The PDK used here is ASAP7 with modified .lib files: the timing, capacitance and power values were changed, while the .lef, .gds and wire RC files are unchanged. All results below are for the modified .lib, and differ from what the original PDK gives.

<file path="src/rtl/controlador_interrupciones_pkg.sv">
// Shared definitions for the interrupt controller and the CPU-side decode:
// source count, FSM encodings and a one-hot helper.
package controlador_interrupciones_pkg;

  localparam int NUM_SRC = 8;
  localparam int IDX_W   = 3;

  typedef enum logic [1:0] {
    ST_IDLE    = 2'b00,
    ST_REQ     = 2'b01,
    ST_SERVICE = 2'b10
  } estado_t;

  function automatic logic [NUM_SRC-1:0] decodifica(input logic [IDX_W-1:0] idx);
    logic [NUM_SRC-1:0] v;
    v = {{(NUM_SRC-1){1'b0}}, 1'b1} << idx;
    return v;
  endfunction

endpackage

</file>
<file path="src/rtl/controlador_interrupciones_codificador.sv">
// Combinational priority encoder: lowest set bit wins (bit 0 = highest priority).
module codificador_prioridad
  import controlador_interrupciones_pkg::*;
(
  input  logic [NUM_SRC-1:0] i_req,
  output logic [IDX_W-1:0]   o_idx,
  output logic               o_found
);

  // Lowest-index request selection
  always_comb begin
    o_idx   = 3'd0;
    o_found = 1'b1;
    casez (i_req)
      8'b???????1: o_idx = 3'd0;
      8'b??????10: o_idx = 3'd1;
      8'b?????100: o_idx = 3'd2;
      8'b????1000: o_idx = 3'd3;
      8'b???10000: o_idx = 3'd4;
      8'b??100000: o_idx = 3'd5;
      8'b?1000000: o_idx = 3'd6;
      8'b10000000: o_idx = 3'd7;
      default: begin
        o_idx   = 3'd0;
        o_found = 1'b0;
      end
    endcase
  end

endmodule

</file>
<file path="src/rtl/controlador_interrupciones.sv">
// Eight-source interrupt controller: edge/level capture into a pending
// register, mask-gated priority selection and a REQ/SERVICE handshake FSM.
module controlador_interrupciones
  import controlador_interrupciones_pkg::*;
#(
  parameter bit               EDGE_MODE  = 1'b1,
  parameter logic [NUM_SRC-1:0] MASK_RESET = 8'h00
)(
  input  logic               i_clk,
  input  logic               i_reset,
  input  logic [NUM_SRC-1:0] i_irq_src,
  input  logic               i_mask_we,
  input  logic [NUM_SRC-1:0] i_mask_d,
  input  logic               i_irq_ack,
  input  logic               i_irq_fin,
  output logic               o_irq_valid,
  output logic [IDX_W-1:0]   o_irq_num,
  output logic [NUM_SRC-1:0] o_pending,
  output logic [NUM_SRC-1:0] o_mask,
  output logic               o_busy
);

  logic [NUM_SRC-1:0] r_src_prev;
  logic [NUM_SRC-1:0] r_pending;
  logic [NUM_SRC-1:0] r_mask;
  estado_t            r_state;
  estado_t            w_state_next;
  logic [IDX_W-1:0]   r_irq_num;
  logic               r_irq_valid;
  logic               r_busy;
  logic [NUM_SRC-1:0] w_set;
  logic [NUM_SRC-1:0] w_clr;
  logic [NUM_SRC-1:0] w_sel;
  logic [IDX_W-1:0]   w_idx;
  logic               w_found;

  assign w_set = EDGE_MODE ? (i_irq_src & ~r_src_prev) : i_irq_src;
  assign w_sel = r_pending & r_mask;

  codificador_prioridad u_codificador (
    .i_req   (w_sel),
    .o_idx   (w_idx),
    .o_found (w_found)
  );

  // Next-state logic and ack-driven pending clear
  always_comb begin
    w_state_next = r_state;
    w_clr        = 8'h00;
    case (r_state)
      ST_IDLE: begin
        if (w_found) w_state_next = ST_REQ;
        else         w_state_next = ST_IDLE;
      end
      ST_REQ: begin
        if (i_irq_ack) begin
          w_state_next = ST_SERVICE;
          w_clr        = decodifica(r_irq_num);
        end else begin
          w_state_next = ST_REQ;
        end
      end
      ST_SERVICE: begin
        if (i_irq_fin) w_state_next = ST_IDLE;
        else           w_state_next = ST_SERVICE;
      end
      default: w_state_next = ST_IDLE;
    endcase
  end

  // FSM state register
  always_ff @(posedge i_clk) begin
    if (i_reset) r_state <= ST_IDLE;
    else         r_state <= w_state_next;
  end

  // Previous-cycle sample; reset also loads it so already-high sources stay quiet
  always_ff @(posedge i_clk) begin
    r_src_prev <= i_irq_src;
  end

  // Pending register: a new set wins over a same-cycle ack clear
  always_ff @(posedge i_clk) begin
    if (i_reset) r_pending <= 8'h00;
    else         r_pending <= (r_pending & ~w_clr) | w_set;
  end

  // Mask register; selection this cycle still sees the old value
  always_ff @(posedge i_clk) begin
    if (i_reset)        r_mask <= MASK_RESET;
    else if (i_mask_we) r_mask <= i_mask_d;
    else                r_mask <= r_mask;
  end

  // Registered handshake outputs and presented source number
  always_ff @(posedge i_clk) begin
    if (i_reset) begin
      r_irq_valid <= 1'b0;
      r_busy      <= 1'b0;
      r_irq_num   <= 3'd0;
    end else begin
      r_irq_valid <= (w_state_next == ST_REQ);
      r_busy      <= (w_state_next == ST_SERVICE);
      if (r_state == ST_IDLE && w_found) r_irq_num <= w_idx;
      else if (w_state_next == ST_IDLE)  r_irq_num <= 3'd0;
      else                               r_irq_num <= r_irq_num;
    end
  end

  assign o_irq_valid = r_irq_valid;
  assign o_irq_num   = r_irq_num;
  assign o_pending   = r_pending;
  assign o_mask      = r_mask;
  assign o_busy      = r_busy;

endmodule

</file>
<file path="config.mk">
export PLATFORM = asap7
export DESIGN_NAME = controlador_interrupciones
export DESIGN_NICKNAME = d
export VERILOG_FILES = /design/src/rtl/controlador_interrupciones_pkg.sv /design/src/rtl/controlador_interrupciones_codificador.sv /design/src/rtl/controlador_interrupciones.sv
export SDC_FILE = /design/constraint.sdc
export NUM_CORES = 1
export LEC_CHECK = 0
export ABC_AREA = 1
export BUFFER_PORTS_ARGS = -buffer_cell BUFx2_ASAP7_75t_R
export CORE_ASPECT_RATIO = 0.75
export CORE_MARGIN = 0.75
export CORE_UTILIZATION = 45
export CORNER = TC
export CTS_BUF_LIST = BUFx4_ASAP7_75t_R
export CTS_CLUSTER_DIAMETER = 20
export CTS_CLUSTER_SIZE = 12
export DETAILED_ROUTE_END_ITERATION = 12
export PLACE_DENSITY = 0.82
export REMOVE_ABC_BUFFERS = 1
export SKIP_LAST_GASP = 1
export SLEW_MARGIN = 30
export SYNTH_ARGS = -nofsm -noshare
export SYNTH_HDL_FRONTEND = slang
export SYNTH_SLANG_ARGS = --single-unit
export TC_NLDM_LIB_FILES = /design/modified/asap7sc7p5t_AO_RVT_TT_nldm_211120.lib /design/modified/asap7sc7p5t_INVBUF_RVT_TT_nldm_220122.lib /design/modified/asap7sc7p5t_OA_RVT_TT_nldm_211120.lib /design/modified/asap7sc7p5t_SIMPLE_RVT_TT_nldm_211120.lib /design/modified/asap7sc7p5t_SEQ_RVT_TT_nldm_220123.lib
</file>
<file path="constraint.sdc">
# times in ps, capacitances in fF
create_clock -name i_clk -period 520 [get_ports i_clk]
set_input_delay 0 -clock i_clk [delete_from_list [all_inputs] [get_ports i_clk]]
set_output_delay 0 -clock i_clk [all_outputs]
set_load 5 [all_outputs]
</file>
<file path="asap7_excerpts/config.mk">
# From asap7/config.mk (excerpt)
# A value set with ?= is a default, which the design's own settings replace.
export DONT_USE_CELLS          = *x1p*_ASAP7* *xp*_ASAP7*
export DONT_USE_CELLS          += SDF* ICG*
export MIN_ROUTING_LAYER       ?= M2
export MIN_CLK_ROUTING_LAYER   ?= M4
export MAX_ROUTING_LAYER       ?= M7
</file>
<file path="asap7_excerpts/tech.lef">
# From asap7/lef/asap7_tech_1x_201209.lef (excerpt)
LAYER M2
  TYPE ROUTING ;
  DIRECTION HORIZONTAL ;
  WIDTH 0.018 ;
  PITCH 0.045 0.036 ;
END M2
LAYER M3
  TYPE ROUTING ;
  DIRECTION VERTICAL ;
  PITCH 0.036 ;
  WIDTH 0.018 ;
END M3
LAYER M4
  TYPE ROUTING ;
  DIRECTION HORIZONTAL ;
  PITCH 0.048 ;
  WIDTH 0.024 ;
END M4
LAYER M5
  TYPE ROUTING ;
  DIRECTION VERTICAL ;
  PITCH 0.048 ;
  WIDTH 0.024 ;
END M5
LAYER M6
  TYPE ROUTING ;
  DIRECTION HORIZONTAL ;
  PITCH 0.064 ;
  WIDTH 0.032 ;
END M6
LAYER M7
  TYPE ROUTING ;
  DIRECTION VERTICAL ;
  PITCH 0.064 ;
  WIDTH 0.032 ;
  TYPE ROUTING ;
  DIRECTION VERTICAL ;
END M7
# From asap7/lef/asap7sc7p5t_28_R_1x_220121a.lef (excerpt)
SITE asap7sc7p5t
  CLASS CORE ;
  SIZE 0.054 BY 0.270 ;
END asap7sc7p5t
</file>
<file path="asap7_excerpts/setRC.tcl">
# From asap7/setRC.tcl (excerpt)
# Resistance in kohm and capacitance in fF, per um of wire. Final timing uses extracted values instead.
set_layer_rc -layer M2 -resistance 4.62311E-02 -capacitance 1.84542E-01
set_layer_rc -layer M3 -resistance 3.63251E-02 -capacitance 1.53955E-01
set_layer_rc -layer M4 -resistance 2.03083E-02 -capacitance 1.89434E-01
set_layer_rc -layer M5 -resistance 1.93005E-02 -capacitance 1.71593E-01
set_layer_rc -layer M6 -resistance 1.18619E-02 -capacitance 1.76146E-01
set_layer_rc -layer M7 -resistance 1.25311E-02 -capacitance 1.47030E-01
set_wire_rc -signal -resistance 3.23151E-02 -capacitance 1.73323E-01
set_wire_rc -clock -resistance 5.13971E-02 -capacitance 1.44549E-01
</file>
<file path="asap7_excerpts/modified/cells.lib">
/* modified .lib: these are not the original PDK's values */
/* An excerpt, not the whole library; the values are the modified ones that the flow read. It holds,
   for a selection of cell families, the type with the most instances after synthesis of run 1. It
   also covers part of the worst setup path after layout of run 1. Some of that path's arcs have
   their delay table, with only the index points near the path's slews and loads. Further tables are
   examples, with their first few index points only. Units and nominal conditions, the same in each
   file, are given once. Other cells, attributes and tables are omitted. */
/* /design/modified/asap7sc7p5t_AO_RVT_TT_nldm_211120.lib (modified) */
library (asap7sc7p5t_AO_RVT_TT_nldm_211120) {
  delay_model : table_lookup;
  capacitive_load_unit (1,ff);
  leakage_power_unit : "1pW";
  time_unit : "1ps";
  voltage_unit : "1V";
  nom_voltage : 0.7;
  lu_table_template (delay_template_7x7_x1) {
    variable_1 : input_net_transition;
    variable_2 : total_output_net_capacitance;
  }
  power_lut_template (power_template_7x7_x1) {
    variable_1 : input_transition_time;
    variable_2 : total_output_net_capacitance;
  }
  cell (AOI21x1_ASAP7_75t_R) {
    area : 0.11664;
    leakage_power () {
      value : 104.106;
    }
    pin (Y) {
      direction : output;
      function : "(!A1 * !B) + (!A2 * !B)";
      timing () {
        related_pin : "A1";
        timing_sense : negative_unate;
        timing_type : combinational;
        cell_rise (delay_template_7x7_x1) {
          index_1 ("5, 10, 20");
          index_2 ("0.36, 0.72");
          values ( \
            "9.04639, 10.7382", \
            "10.4272, 12.103", \
            "12.4875, 14.5048" \
          );
        }
      }
      internal_power () {
        related_pin : "B";
        when : "(!A1 * !A2)";
        rise_power (power_template_7x7_x1) {
          index_1 ("5, 10, 20");
          index_2 ("0.36, 0.72");
          values ( \
            "0.215608, 0.218963", \
            "0.210725, 0.214898", \
            "0.210503, 0.210451" \
          );
        }
      }
    }
    pin (A1) {
      direction : input;
      capacitance : 1.30165;
      rise_capacitance : 1.28563;
      fall_capacitance : 1.30165;
    }
    pin (A2) {
      direction : input;
      capacitance : 1.12705;
      rise_capacitance : 1.12705;
      fall_capacitance : 1.12608;
    }
    pin (B) {
      direction : input;
      capacitance : 1.32721;
      rise_capacitance : 1.32721;
      fall_capacitance : 1.32491;
    }
  }
}
/* /design/modified/asap7sc7p5t_INVBUF_RVT_TT_nldm_220122.lib (modified) */
library (asap7sc7p5t_INVBUF_RVT_TT_nldm_211120) {
  lu_table_template (delay_template_7x7_x1) {
    variable_1 : input_net_transition;
    variable_2 : total_output_net_capacitance;
  }
  cell (BUFx2_ASAP7_75t_R) {
    area : 0.0729;
    leakage_power () {
      value : 64.1202;
    }
    pin (Y) {
      direction : output;
      function : "A";
      timing () {
        related_pin : "A";
        timing_sense : positive_unate;
        timing_type : combinational;
        cell_rise (delay_template_7x7_x1) {
          index_1 ("40, 80");
          index_2 ("2.88, 5.76");
          values ( \
            "54.32, 64.9651", \
            "67.354, 78.0763" \
          );
        }
      }
    }
    pin (A) {
      direction : input;
      capacitance : 0.747991;
      rise_capacitance : 0.747991;
      fall_capacitance : 0.747922;
    }
  }
  cell (INVx1_ASAP7_75t_R) {
    area : 0.04374;
    leakage_power () {
      value : 40.4155;
    }
    pin (Y) {
      direction : output;
      function : "!A";
      timing () {
        related_pin : "A";
        timing_sense : negative_unate;
        timing_type : combinational;
        cell_rise (delay_template_7x7_x1) {
          index_1 ("20, 40, 80");
          index_2 ("2.88, 5.76");
          values ( \
            "27.9373, 42.8439", \
            "37.2717, 52.7497", \
            "51.1377, 71.7019" \
          );
        }
      }
    }
    pin (A) {
      direction : input;
      capacitance : 0.824504;
      rise_capacitance : 0.824504;
      fall_capacitance : 0.824131;
    }
  }
}
/* /design/modified/asap7sc7p5t_OA_RVT_TT_nldm_211120.lib (modified) */
library (asap7sc7p5t_OA_RVT_TT_nldm_211120) {
  lu_table_template (delay_template_7x7_x1) {
    variable_1 : input_net_transition;
    variable_2 : total_output_net_capacitance;
  }
  power_lut_template (power_template_7x7_x1) {
    variable_1 : input_transition_time;
    variable_2 : total_output_net_capacitance;
  }
  cell (OA21x2_ASAP7_75t_R) {
    area : 0.10206;
    leakage_power () {
      value : 83.5763;
    }
    pin (Y) {
      direction : output;
      function : "(A1 * B) + (A2 * B)";
      timing () {
        related_pin : "A1";
        timing_sense : positive_unate;
        timing_type : combinational;
        cell_rise (delay_template_7x7_x1) {
          index_1 ("5, 10");
          index_2 ("1.44, 2.88, 5.76");
          values ( \
            "28.1868, 33.115, 41.6688", \
            "30.2191, 35.144, 43.6872" \
          );
        }
      }
      internal_power () {
        related_pin : "B";
        when : "(!A1 * A2)";
        rise_power (power_template_7x7_x1) {
          index_1 ("5, 10");
          index_2 ("1.44, 2.88, 5.76");
          values ( \
            "0.135589, 0.142142, 0.148789", \
            "0.132699, 0.139053, 0.145871" \
          );
        }
      }
    }
    pin (A1) {
      direction : input;
      capacitance : 0.599059;
      rise_capacitance : 0.590917;
      fall_capacitance : 0.599059;
    }
    pin (A2) {
      direction : input;
      capacitance : 0.631682;
      rise_capacitance : 0.630638;
      fall_capacitance : 0.631682;
    }
    pin (B) {
      direction : input;
      capacitance : 0.618466;
      rise_capacitance : 0.618466;
      fall_capacitance : 0.61032;
    }
  }
}
/* /design/modified/asap7sc7p5t_SIMPLE_RVT_TT_nldm_211120.lib (modified) */
library (asap7sc7p5t_SIMPLE_RVT_TT_nldm_211120) {
  lu_table_template (delay_template_7x7_x1) {
    variable_1 : input_net_transition;
    variable_2 : total_output_net_capacitance;
  }
  cell (AND2x2_ASAP7_75t_R) {
    area : 0.08748;
    leakage_power () {
      value : 92.8673;
    }
    pin (Y) {
      direction : output;
      function : "(A * B)";
      timing () {
        related_pin : "A";
        timing_sense : positive_unate;
        timing_type : combinational;
        cell_rise (delay_template_7x7_x1) {
          index_1 ("5, 10");
          index_2 ("1.44, 2.88");
          values ( \
            "23.3497, 27.6554", \
            "24.8052, 29.0979" \
          );
        }
      }
    }
    pin (A) {
      direction : input;
      capacitance : 0.671823;
      rise_capacitance : 0.671823;
      fall_capacitance : 0.653443;
    }
    pin (B) {
      direction : input;
      capacitance : 0.731588;
      rise_capacitance : 0.731175;
      fall_capacitance : 0.731588;
    }
  }
  cell (NAND2x1_ASAP7_75t_R) {
    area : 0.08748;
    leakage_power () {
      value : 74.8131;
    }
    pin (Y) {
      direction : output;
      function : "(!A) + (!B)";
      timing () {
        related_pin : "A";
        timing_sense : negative_unate;
        timing_type : combinational;
        cell_rise (delay_template_7x7_x1) {
          index_1 ("5, 10, 20");
          index_2 ("0.72, 1.44, 2.88");
          values ( \
            "12.7638, 16.4098, 23.521", \
            "14.8738, 18.6394, 25.7269", \
            "19.3734, 23.068, 30.2434" \
          );
        }
      }
    }
    pin (A) {
      direction : input;
      capacitance : 1.04959;
      rise_capacitance : 1.04959;
      fall_capacitance : 1.01121;
    }
    pin (B) {
      direction : input;
      capacitance : 1.04975;
      rise_capacitance : 1.04817;
      fall_capacitance : 1.04975;
    }
  }
  cell (NOR2x2_ASAP7_75t_R) {
    area : 0.1458;
    leakage_power () {
      value : 109.964;
    }
    pin (Y) {
      direction : output;
      function : "(!A * !B)";
      timing () {
        related_pin : "A";
        timing_sense : negative_unate;
        timing_type : combinational;
        cell_rise (delay_template_7x7_x1) {
          index_1 ("5, 10, 20");
          index_2 ("1.44, 2.88, 5.76");
          values ( \
            "12.4406, 16.2562, 23.7632", \
            "14.4301, 18.2704, 25.8148", \
            "17.5683, 21.8576, 29.4591" \
          );
        }
      }
    }
    pin (A) {
      direction : input;
      capacitance : 2.14318;
      rise_capacitance : 2.06753;
      fall_capacitance : 2.14318;
    }
    pin (B) {
      direction : input;
      capacitance : 2.27642;
      rise_capacitance : 2.27642;
      fall_capacitance : 2.26831;
    }
  }
}
/* /design/modified/asap7sc7p5t_SEQ_RVT_TT_nldm_220123.lib (modified) */
library (asap7sc7p5t_SEQ_RVT_TT_nldm_220123) {
  lu_table_template (delay_template_7x7) {
    variable_1 : input_net_transition;
    variable_2 : total_output_net_capacitance;
  }
  power_lut_template (passive_power_template_7x1) {
    variable_1 : input_transition_time;
  }
  cell (DFFHQNx1_ASAP7_75t_R) {
    area : 0.2916;
    leakage_power () {
      value : 195.276;
    }
    pin (QN) {
      direction : output;
      function : "IQN";
      timing () {
        related_pin : "CLK";
        timing_sense : non_unate;
        timing_type : rising_edge;
        cell_fall (delay_template_7x7) {
          index_1 ("40, 80");
          index_2 ("2.88, 5.76");
          values ( \
            "81.4111, 95.9564", \
            "90.4681, 105.022" \
          );
        }
      }
    }
    pin (CLK) {
      direction : input;
      capacitance : 0.626652;
      rise_capacitance : 0.626296;
      fall_capacitance : 0.626652;
      internal_power () {
        when : "(!D * !QN)";
        fall_power (passive_power_template_7x1) {
          index_1 ("5, 10");
          values ( \
            "0.694343, 0.69019" \
          );
        }
      }
    }
    pin (D) {
      direction : input;
      capacitance : 0.737645;
      rise_capacitance : 0.737645;
      fall_capacitance : 0.733532;
    }
    ff (IQN,IQNN) {
      clocked_on : "CLK";
      next_state : "!D";
    }
  }
}
</file>
# results with the modified .lib
* After elaboration in Yosys (flattened, before gate mapping) *
Index checks and enable logic that the tools add are counted.

word-level totals
  output and inout port bits = 21
  word-level logic and storage cells = 40
  register bits after elaboration = 31
  input bits = 21

operators by class
  shift-type cells = 1
  equality and inequality tests = 11
  multiplexer cells = 10
  bitwise operators = 6
  reduce and logical (&&, ||, !) cells = 5

operators by type and width
  kind                 count
  $and 8x8->8          3
  $pmux 3 s7           1
  $mux 8               2
  $not 8->8            2
  $eq 8x8->1 const B   1
  $or 8x8->8           1
  $reduce_or 8->1      1
  $shl 1x3->8 const A  1
  $eq 7x7->1 const B   1
  $eq 2x2->1 const B   3
  $eq 6x6->1 const B   1
  $mux 3               2
  $pmux 2 s3           1
  $eq 5x5->1 const B   1
  $eq 2x1->1 const B   2
  $eq 4x4->1 const B   1
  $logic_not 2->1      2
  $mux 2               2
  $eq 3x3->1 const B   1
  $mux 1               2
  $reduce_bool 2->1    1
  $logic_and 1x1->1    1

* Depth between registers and ports, before layout *
Gate-level depths: netlist of run 1.

  word-level depth = 9
  mapped depth = 7
  gate-level depth less buffers = 7

* Cells and area by module *
A second synthesis of run 1 with hierarchy kept.

unflattened totals
  cells, all modules = 150
  area total of the unflattened synthesis = 19.858 um^2

by module, submodules not included
  module                      times used  cells an instance  seq. area each (um^2)  area each (um^2)
  controlador_interrupciones  1           129                8.456                  17.715
  codificador_prioridad       1           21                 0.000                  2.143

* Worst setup path before layout of run 1 *
OpenSTA, ideal clock, no wires.

  path kind = reg2reg
  start point = register r_pending[4], in the netlist o_pending[4]
  end point = register r_state[0]
  setup time = 24.2 ps
  cell stages (with the launch flop) = 7
  slack = 265.2 ps
  clock period less this slack = 254.8 ps
  arrival time = 230.6 ps
  cells stage by stage = DFFHQNx1 > INVx3 > AOI21x1 > INVx2 > NOR2x1 > AOI21x1 > OA21x2

on the way
  cells in the longest elaborated chain, start to end = 6

ends and longest elaborated chain
  item                                      RTL line                                      source
  start, declared                           controlador_interrupciones.sv:24              logic [NUM_SRC-1:0] r_pending;
  start signal, assigned                    controlador_interrupciones.sv:85              else r_pending <= (r_pending & ~w_clr) | w_set;
  $and 8x8->8 *                             controlador_interrupciones.sv:38              assign w_sel = r_pending & r_mask;
  $eq 8x8->1, or another cell as far along  controlador_interrupciones_codificador.sv:14  casez (i_req)
  $reduce_or 8->1 (no source line) *        --
  $mux 1 *                                  controlador_interrupciones_codificador.sv:14
  $mux 1 *                                  controlador_interrupciones.sv:52              if (w_found) w_state_next = ST_REQ;
  $pmux 2 s3 *                              controlador_interrupciones.sv:50              case (r_state)
  end signal, assigned                      controlador_interrupciones.sv:74              else r_state <= w_state_next;
  end, declared                             controlador_interrupciones.sv:26              estado_t r_state;

Mark *: on every way between the ends. The rest lies on a longest branch, timed or not.
A chain may end at the register's enable or synchronous reset.

* Worst setup path after layout of run 1 *
  start point = register r_irq_num[1], in the netlist o_irq_num[1]
  end point = output o_irq_num[1]

RTL lines
  item                    RTL line                           source
  start, declared         controlador_interrupciones.sv:28   logic [IDX_W-1:0] r_irq_num;
  start signal, assigned  controlador_interrupciones.sv:104  if (r_state == ST_IDLE && w_found) r_irq_num <= w_idx;
  start signal, assigned  controlador_interrupciones.sv:106  else r_irq_num <= r_irq_num;
  end, declared           controlador_interrupciones.sv:17   output logic [IDX_W-1:0] o_irq_num,

No word-level cell between the ends.

* Use of the excerpt's cells after synthesis of run 1 *
cells by type
  library cell      count  area (um^2)
  DFFHQNx1          29     8.456
  INVx1             20     0.875
  OA21x2            19     1.939
  NAND2x1           19     1.662
  AOI21x1           15     1.750
  NOR2x2            7      1.021
  AND2x2            4      0.350
  BUFx2             1      0.073
  other types (10)  31     2.668
  total             145    18.794

* Worst setup path after layout of run 1, arc by arc *
With extracted wires. A load is pins plus wire; the timer also models wire resistance, so a delay can differ from the table's value at that load.

launch
  path kind = reg2out
  clock arrival at the launching flip-flop = 105.9 ps

arcs
  library cell  timing arc  edge in and out  wire delay to the input (ps)  input slew (ps)  fanout  output load (fF)  cell delay (ps)  arrival at the output (ps)
  DFFHQNx1      CLK->QN     rise->fall       0.0                           41.0             4       4.09              87.6             193.5
  INVx1         A->Y        fall->rise       0.3                           51.8             3       3.27              43.6             237.4
  BUFx2         A->Y        rise->rise       0.2                           53.4             1       5.11              66.7             304.3

end of the path
  arrival time = 304.7 ps
  required time = 520.0 ps
  slack = 215.3 ps

# results with the modified .lib
==> results of run 1 <==
[worst max-delay path, delay by kind of cell, from the launching register on]
kind	cells	cell delay (ps)
DFF	1	88
buffers and inverters	2	110
[power by group through the flow]
stage	Clock (uW)	Combinational [uW]	Sequential, uW
floorplan	0	22.6	91.5
global placement	0	30.8	91.8
detailed placement	0	31.0	91.9
CTS	44.5	37.4	88.4
global route	46.9	39.5	88.8
finish	44.3	37.5	88.4
[sequential cells by signal, summed over array words and instances, names as in the netlist]
signal and cells:
o_irq_num 3, r_state 2, r_src_prev 8, o_mask 8
o_pending 8
[kinds of logic (layout without fill, tap and decap cells)]
| family | count (synthesis) | after routing | synth area share |
|---|---|---|---|
| compound gates | 46 | 46 | 0.254 |
| simple gates | 40 | 40 | 0.215 |
| buf+inv | 30 | 134 | 0.0807 |
| flops | 29 | 29 | 0.450 |
[Yosys cell counts, drive strengths merged]
cell | n | area share
OAI21 | 1 | 0.0062
BUF | 1 | 0.0039
NAND3 | 1 | 0.0085
AO21 | 11 | 0.052
NAND2 | 19 | 0.088
AOI21 | 15 | 0.093
AND2 | 5 | 0.026
DFFHQN | 29 | 0.45
NOR2 | 12 | 0.078
OA21 | 19 | 0.10
AND3 | 3 | 0.014
INV | 29 | 0.077
[area by class of cell]
cell class / count / area [um2] / share of cell area
multi-input combinational: 86 / 8.82 / 0.319
sequential: 29 / 8.46 / 0.306
timing repair buffer: 97 / 7.07 / 0.256
inverter: 29 / 1.44 / 0.0522
tap: 40 / 1.17 / 0.0422
clock buffer: 5 / 0.510 / 0.0185
clock inverter: 3 / 0.175 / 0.00633
[metrics by stage]
| step | worst slack [ps] | cell area (um2) | power (uW) | cells |
|---|---|---|---|---|
| global route | 205 | 27.6 | 175 | 289 |
| finish | 215 | 27.6 | 170 | 289 |
| floorplan | 265 | 18.7 | 114 | 144 |
| detailed placement | 236 | 22.9 | 123 | 225 |
| CTS | 213 | 27.6 | 170 | 288 |
| global placement | 243 | 22.9 | 123 | 225 |
[per-layer routing]
layer | vias up | GRT usage | part of all wire
M1 | 660 | - | -
M2 | 777 | 0.177 | 0.42
M3 | 90 | 0.138 | 0.44
M4 | 24 | 0.0391 | 0.11
M5 | 0 | 0.0287 | 0.031
M6 | 0 | 0 | 0
M7 | - | 0 | 0
[worst paths after layout]
kind         depth (start not counted)            end  slack, ps          start
max                                  2   o_irq_num[1]        215   o_irq_num[1]
min                                  4  r_src_prev[3]          3   i_irq_src[3]
max reg2reg                          6   o_pending[6]        239     r_state[0]
min reg2reg                          2   o_pending[3]         68  r_src_prev[3]
==> results.py, run 1 <==
metrics = {
    "die": {
        "io_pins": 42,
        "die_h_um": 7.10,
        "die_x_um": 8.96,
        "initial_core_util": 0.467,
        "die_area_um2": 63.6,
        "rows": 20,
        "core-area_um2": 40.2,
    },
    "routing": {
        "wl_per_cell_um": 1.24,
        "drt_iter0_drc": 6,
        "detail-route-antenna-nets": 0,
        "dr_wl_m3_um": 158,
        "firstDrtPassIters": 2,
        "wl_m4_um": 39,
        "viasPerCell": 5.37,
        "via_count": 1551,
        "wirelength_um": 359,
        "m2Wirelength_um": 150,
        "drc": 0,
    },
    "yosys": {
        "synthDistinctLibCells": 18,
        "yosys_warnings": 1,
        "ys_ff_latch": 29,
        "syn_avg_cell_area_um2": 0.130,
        "ys_seq_area_frac": 0.450,
        "syn_inst": 145,
        "synth_area_um2": 18.8,
    },
    "sta": {
        "fin_crit_sh": 0.586,
        "timing.hold.ws_ps": 2.60,
        "final-setup-viol-count": 0,
        "slew_headroom": 0.574,
        "slew_violations": 0,
        "max_freq_mhz": 3280,
        "fin_worst_skew_ps": 6.98,
        "tns_ps": 0,
        "worst_pin_slew_ps": 136,
        "finalHoldViolations": 0,
        "rsz0062_at_grt": "no",
        "period_needed_ps": 305,
    },
    "pwr": {
        "p_sw_frac": 0.329,
        "p_seq_frac": 0.519,
        "power_frac_clock": 0.260,
        "power_density_nw_per_um2": 6160,
        "leakage_uw": 0.0161,
        "vdd_drop_max_mv": 2.07,
        "p_sw_uw": 56.0,
        "combPwrFrac": 0.220,
        "internal-power_uw": 114,
    },
    "worst_setup_path": {
        "path_class": "flop to primary output",
        "arrival_ps": 305,
        "cp_data_required_time_ps": 520,
        "cpPeakStageDelay_ps": 88,
        "cp_max_fo": 4,
        "worstPathCellList": "INVx1 -> BUFx2",
        "cp-start-kind": "flop",
        "end_kind": "primary output",
        "cpMaxStageDelayCell": "DFFHQNx1",
    },
    "clock_tree": {
        "numCtsBuffers": 5,
        "ctsHoldBuffers": 55,
        "clk_latency_ps": 107,
        "clock-root-buffer": "BUFx4",
        "htree_levels": 2,
        "clock_sinks": 29,
        "cts_tree": "built",
        "clk_pin_slew_ps": 41,
        "cts_buffer_depth": 2,
        "cts_setup_buffers": 0,
        "cts_resized": 0,
    },
    "grt": {
        "grt_max_degree": 12,
        "grt_pass1_vias": 1496,
        "grt_usage": 0.0776,
        "grt_overflow": 0,
        "grt_pass1_wl_um": 613,
    },
    "place": {
        "dp_hpwl_um": 258,
        "io_buffers": 41,
        "gp_congestion": 0.498,
    },
    "layout": {
        "finish.utilization": 0.687,
        "fillers": 198,
        "fin_nets": 269,
        "final_cell_mix": "BUFx2 (97), DFFHQNx1 (29), INVx1 (20)",
        "drive_above_1_share": 0.586,
        "final_common_cell": "BUFx2",
        "area_growth_pct": 47.1,
        "antenna_cells": 0,
    },
    "worst_hold_path": {
        "hp-class": "primary input to flop",
    },
    "outcome": {
        "outcome": "finished, final reports clean",
    },
    "job": {
        "cap_violations": 0,
    },
}
No activity file was read; power rests on OpenSTA's default activity.
==> run 2, diff against run 1 <==
ABC_AREA = 0   (was 1)
PLACE_DENSITY = 0.85   (was 0.82)
clock period = 255 ps   (was 520 ps; I/O delays follow)
# results with the modified .lib
==> results.py, run 2 <==
metrics = {
    "outcome": {
        "violations": "setup timing",
        "outcome": "complete, but fails checks",
    },
    "sta": {
        "max_freq_mhz": 3370,
        "period_needed_ps": 297,
        "worst_pin_slew_ps": 121,
        "rsz0062_at_grt": "yes",
        "timing.hold.ws_ps": 4.43,
        "fin_crit_sh": 1.17,
        "worst_slack_ps": -42.1,
        "slew_violations": 0,
        "slew_headroom": 0.621,
        "final-setup-viol-count": 34,
        "fin_worst_skew_ps": 6.96,
        "finalHoldViolations": 0,
    },
    "die": {
        "die_x_um": 8.80,
        "core-area_um2": 39.4,
        "io_pins": 42,
        "die_area_um2": 61.4,
        "initial_core_util": 0.457,
        "die_h_um": 6.98,
        "rows": 20,
    },
    "clock_tree": {
        "clk_latency_ps": 108,
        "clock-root-buffer": "BUFx4",
        "cts_buffer_depth": 2,
        "clock_sinks": 29,
        "numCtsBuffers": 5,
        "cts_tree": "built",
        "clk_pin_slew_ps": 42,
        "htree_levels": 2,
    },
    "worst_setup_path": {
        "timing.rr.end": "o_irq_num[2]",
        "cpMaxStageDelayCell": "DFFHQNx1",
        "path_class": "flop to flop",
        "end_kind": "flop",
        "cpPeakStageDelay_ps": 84,
        "worstReg2RegStart": "o_pending[7]",
        "cp_data_required_time_ps": 343,
        "cp-start-kind": "flop",
        "worstPathCellList": "OA22x2 -> OA211x2 -> OR3x1 -> AOI21x1",
        "reg2reg_setup_slack_ps": -42,
        "r2r_cells": 4,
        "cp_max_fo": 3,
        "arrival_ps": 385,
    },
    "yosys": {
        "synthArstFlopShare": 0,
        "synthDistinctLibCells": 20,
        "synth_commonest_cells": "INVx1 (30), DFFHQNx1 (29), NAND2x1 (20)",
        "synth_xor_area_frac": 0,
        "synthAdderAreaFrac": 0,
        "yosys-top-cells-area": "DFFHQNx1 (47%), NAND2x1 (9.7%), INVx1 (7.3%)",
        "synth-simple-area-share": 0.177,
        "synth_comb_area_leader": "compound AO/OA/AOI/OAI gates",
        "yosysMostFrequentCell": "INVx1",
        "yosys_warnings": 1,
        "synth_compound_area_frac": 0.264,
        "synth_top_area_frac": 0.470,
        "syn_inst": 141,
        "syn_avg_cell_area_um2": 0.128,
        "synth_top_area_cell": "DFFHQNx1",
        "ys_ff_latch": 29,
        "synth_area_um2": 18.0,
        "synthFlopType": "DFFHQNx1",
        "ys_seq_area_frac": 0.470,
    },
    "routing": {
        "wl_m4_um": 48,
        "detail-route-antenna-nets": 0,
        "firstDrtPassIters": 4,
        "dr_wl_m3_um": 215,
        "wl_per_cell_um": 1.48,
        "highest_layer": "M5",
        "drt_iter0_drc": 39,
        "m2Wirelength_um": 170,
        "viasPerCell": 5.60,
        "via_count": 1686,
        "wirelength_um": 446,
        "drc": 0,
    },
    "layout": {
        "antenna_cells": 0,
        "multi_input_area_um2": 8.11,
        "final_area_um2": 30.2,
        "fin_nets": 281,
        "finish.utilization": 0.768,
        "fin_cells": 301,
        "final_cell_mix": "BUFx2 (79), DFFHQNx1 (29), BUFx6f (21)",
        "regArea_um2": 8.46,
        "drive_above_1_share": 0.644,
        "final_common_cell": "BUFx2",
        "fillers": 197,
        "area_growth_pct": 67.9,
    },
    "grt": {
        "grt_pass1_vias": 1678,
        "grt_pass1_wl_um": 728,
        "grt_usage": 0.0945,
        "grt_max_degree": 17,
        "grt_overflow": 0,
    },
    "pwr": {
        "power_density_nw_per_um2": 12300,
        "design_power_total_uw": 373,
        "leakage_uw": 0.0186,
        "vdd_drop_max_mv": 3.89,
    },
    "worst_hold_path": {
        "whs_endpoint": "r_src_prev[3]",
        "hold_depth": 4,
        "hold_start": "i_irq_src[3]",
        "hp-class": "primary input to flop",
    },
    "place": {
        "gp_congestion": 0.515,
        "placed_area_um2": 22.6,
        "dp_hpwl_um": 272,
        "place_inst": 226,
        "io_buffers": 41,
    },
    "job": {
        "cap_violations": 0,
    },
}
## run 2: where the power goes
part           switching (uW)  internal (uW)
sequential               8.90            171
combinational            52.4           44.5
clock                    63.4           32.4
## run 2: area by class of cell
| cell class | instances | area share |
|---|---|---|
| Inverter | 31 | 0.0540 |
| Clock buffer | 5 | 0.0169 |
| Timing Repair Buffer | 115 | 0.335 |
| Tap cell | 40 | 0.0386 |
| Sequential cell | 29 | 0.280 |
| Clock inverter | 3 | 0.00724 |
| Multi-Input combinational cell | 78 | 0.268 |
## run 2: logic make-up after synthesis
logic type	Yosys count
buffers and inverters	34
and+or+nand+nor	36
DFF	29
AOI/OAI and AO/OA	42
## run 2: routing by layer
metal	vias to the layer above	track usage
M7	-	0
M5	0	0.0244
M2	860	0.196
M6	0	0
M3	105	0.198
M4	22	0.0405
M1	699	-
## run 2: critical path: cells and delay by family, from the launching register on
kind,cells,cell delay (ps)
compound gates,3,129
flops,1,84
simple gates,1,64
## run 2: how the worst max path moves through the flow
stage,start,endpoint,slack (ps)
after floorplan,o_pending[4],o_irq_num[2],-36
after global placement,o_pending[6],o_irq_num[2],-20
after detailed placement,o_pending[6],o_irq_num[2],-27
after CTS,o_pending[4],o_pending[4],-36
after global routing,o_pending[7],o_irq_num[2],-46
final,o_pending[7],o_irq_num[2],-42
## run 2: timing repair
action,4_1_cts,5_1_grt
setup buffers,7,1
pin swaps,5,6
endpoints found under the hold margin,29,0
endpoints found under the setup margin,25,34
cloned,0,0
resized for setup,75,7
hold buffers,59,0
## run 2: per-stage QoR
stage               setup WS [ps]  TNS, ps
finish                      -42.1     -479
detailed placement          -27.2    -30.8
CTS                         -36.2     -493
global placement            -19.7    -19.7
floorplan                   -35.9     -136
global route                -46.3     -743
==> run 3, diff against run 2 <==
ABC_AREA = 1   (was 0)
# results with the modified .lib
==> results.py, run 3 (synthesis results as in run 1) <==
metrics = {
    "outcome": {
        "outcome": "complete, but fails checks",
        "violations": "setup timing",
    },
    "routing": {
        "firstDrtPassIters": 2,
        "wl_per_cell_um": 1.38,
        "dr_wl_m3_um": 208,
        "viasPerCell": 5.32,
        "drc": 0,
        "detail-route-antenna-nets": 0,
        "m2Wirelength_um": 159,
        "via_count": 1629,
        "drt_iter0_drc": 3,
        "wirelength_um": 423,
        "wl_m4_um": 42,
    },
    "worst_setup_path": {
        "end_kind": "flop",
        "cpMaxStageDelayCell": "DFFHQNx1",
        "cpMostUsedCell": "NOR2x2",
        "crit_family": "simple AND/OR/NAND/NOR gates",
        "cp_data_required_time_ps": 345,
        "crit_buf_inv": 1,
        "worstPathCellList": "BUFx3 -> NOR2x2 -> NOR2x2 -> AND2x4 -> AOI21x1 -> OA21x2",
        "path_class": "flop to flop",
        "cp_max_fo": 4,
        "cp-start-kind": "flop",
        "arrival_ps": 379,
        "cpPeakStageDelay_ps": 75,
    },
    "sta": {
        "worst_pin_slew_ps": 99.0,
        "slew_violations": 0,
        "final-setup-viol-count": 29,
        "timing.hold.ws_ps": 3.81,
        "worst_slack_ps": -34.6,
        "max_freq_mhz": 3450,
        "period_needed_ps": 290,
        "slew_headroom": 0.691,
        "rsz0062_at_grt": "yes",
        "fin_crit_sh": 1.14,
        "fin_worst_skew_ps": 7.07,
        "finalHoldViolations": 0,
    },
    "layout": {
        "drive_above_1_share": 0.654,
        "multi_input_area_um2": 8.82,
        "regArea_um2": 8.46,
        "antenna_cells": 0,
        "final_common_cell": "BUFx2",
        "fin_cells": 306,
        "fillers": 185,
        "final_cell_mix": "BUFx2 (76), DFFHQNx1 (29), BUFx3 (20)",
        "fin_nets": 287,
        "area_growth_pct": 63.6,
    },
    "die": {
        "io_pins": 42,
        "die_area_um2": 63.6,
        "initial_core_util": 0.467,
        "die_h_um": 7.10,
        "die_x_um": 8.96,
        "rows": 20,
        "core-area_um2": 40.2,
    },
    "clock_tree": {
        "numCtsBuffers": 5,
        "clk_pin_slew_ps": 40,
        "clk_latency_ps": 106,
        "clock_sinks": 29,
        "htree_levels": 2,
        "cts_tree": "built",
        "clock-root-buffer": "BUFx4",
        "cts_buffer_depth": 2,
    },
    "grt": {
        "grt_usage": 0.0890,
        "grt_pass1_wl_um": 698,
        "grt_overflow": 0,
        "grt_pass1_vias": 1705,
        "grt_max_degree": 12,
    },
    "pwr": {
        "leakage_uw": 0.0196,
        "design_power_total_uw": 362,
        "vdd_drop_max_mv": 3.75,
        "power_density_nw_per_um2": 11800,
    },
    "place": {
        "gp_congestion": 0.513,
        "io_buffers": 41,
        "dp_hpwl_um": 275,
        "place_inst": 232,
    },
    "worst_hold_path": {
        "hp-class": "primary input to flop",
    },
    "job": {
        "cap_violations": 0,
    },
}
## run 3: worst register-to-register path, delay by kind of cell (launching register included)
kind / cells / stage delay (ps)
AO/OA/AOI/OAI: 2 / 67
flip-flops: 1 / 75
AND/OR/NAND/NOR: 3 / 81
buffers and inverters: 1 / 50
## run 3: stage by stage
| stage | worst slack (ps) | utilization | area [um2] | TNS, ps |
|---|---|---|---|---|
| 3_3_place_gp | 0.353 | 0.584 | 23.5 | 0 |
| 2_1_floorplan | 0.192 | - | 18.7 | 0 |
| 3_5_place_dp | -2.50 | 0.584 | 23.5 | -2.50 |
| 6_report | -34.6 | 0.764 | 30.7 | -434 |
| 5_1_grt | -44.7 | 0.764 | 30.7 | -698 |
| 4_1_cts | -32.7 | 0.756 | 30.4 | -445 |
## run 3: power by group
group          switching, uW  internal, uW
combinational           52.4          42.4
sequential              8.32           171
clock                   58.1          30.3
total                    119           243
## run 3: layout make-up
| cell class | count | share of cell area |
|---|---|---|
| clock buffers | 5 | 0.0166 |
| clock inverters | 2 | 0.00427 |
| inverters | 29 | 0.0522 |
| multi-input cells | 86 | 0.287 |
| flip-flops and latches | 29 | 0.275 |
| well taps | 40 | 0.0379 |
| repair buffers | 115 | 0.327 |
## run 3: timing repair
item | CTS | global route
endpoints found under the hold margin | 29 | 1
hold buffers | 54 | 1
pin swaps | 4 | 11
setup endpoints to repair | 25 | 33
setup buffers | 11 | 1
gates resized for setup | 61 | 6
## run 3: final timing paths
kind / from / to / cells after the start / slack (ps)
setup / recovery: o_pending[3] / r_state[0] / 6 / -35
hold / removal: i_irq_src[7] / r_src_prev[7] / 4 / 4
setup reg to reg: o_pending[3] / r_state[0] / 6 / -35
hold reg to reg: r_src_prev[0] / o_pending[0] / 2 / 70
## run 3: routing by layer
metal / track usage / vias up / part of all wire
M3: 0.187 / 93 / 0.49
M5: 0.0273 / 0 / 0.028
M7: 0 / - / 0
M1: - / 695 / -
M6: 0 / 0 / 0
M2: 0.178 / 812 / 0.38
M4: 0.0424 / 29 / 0.099
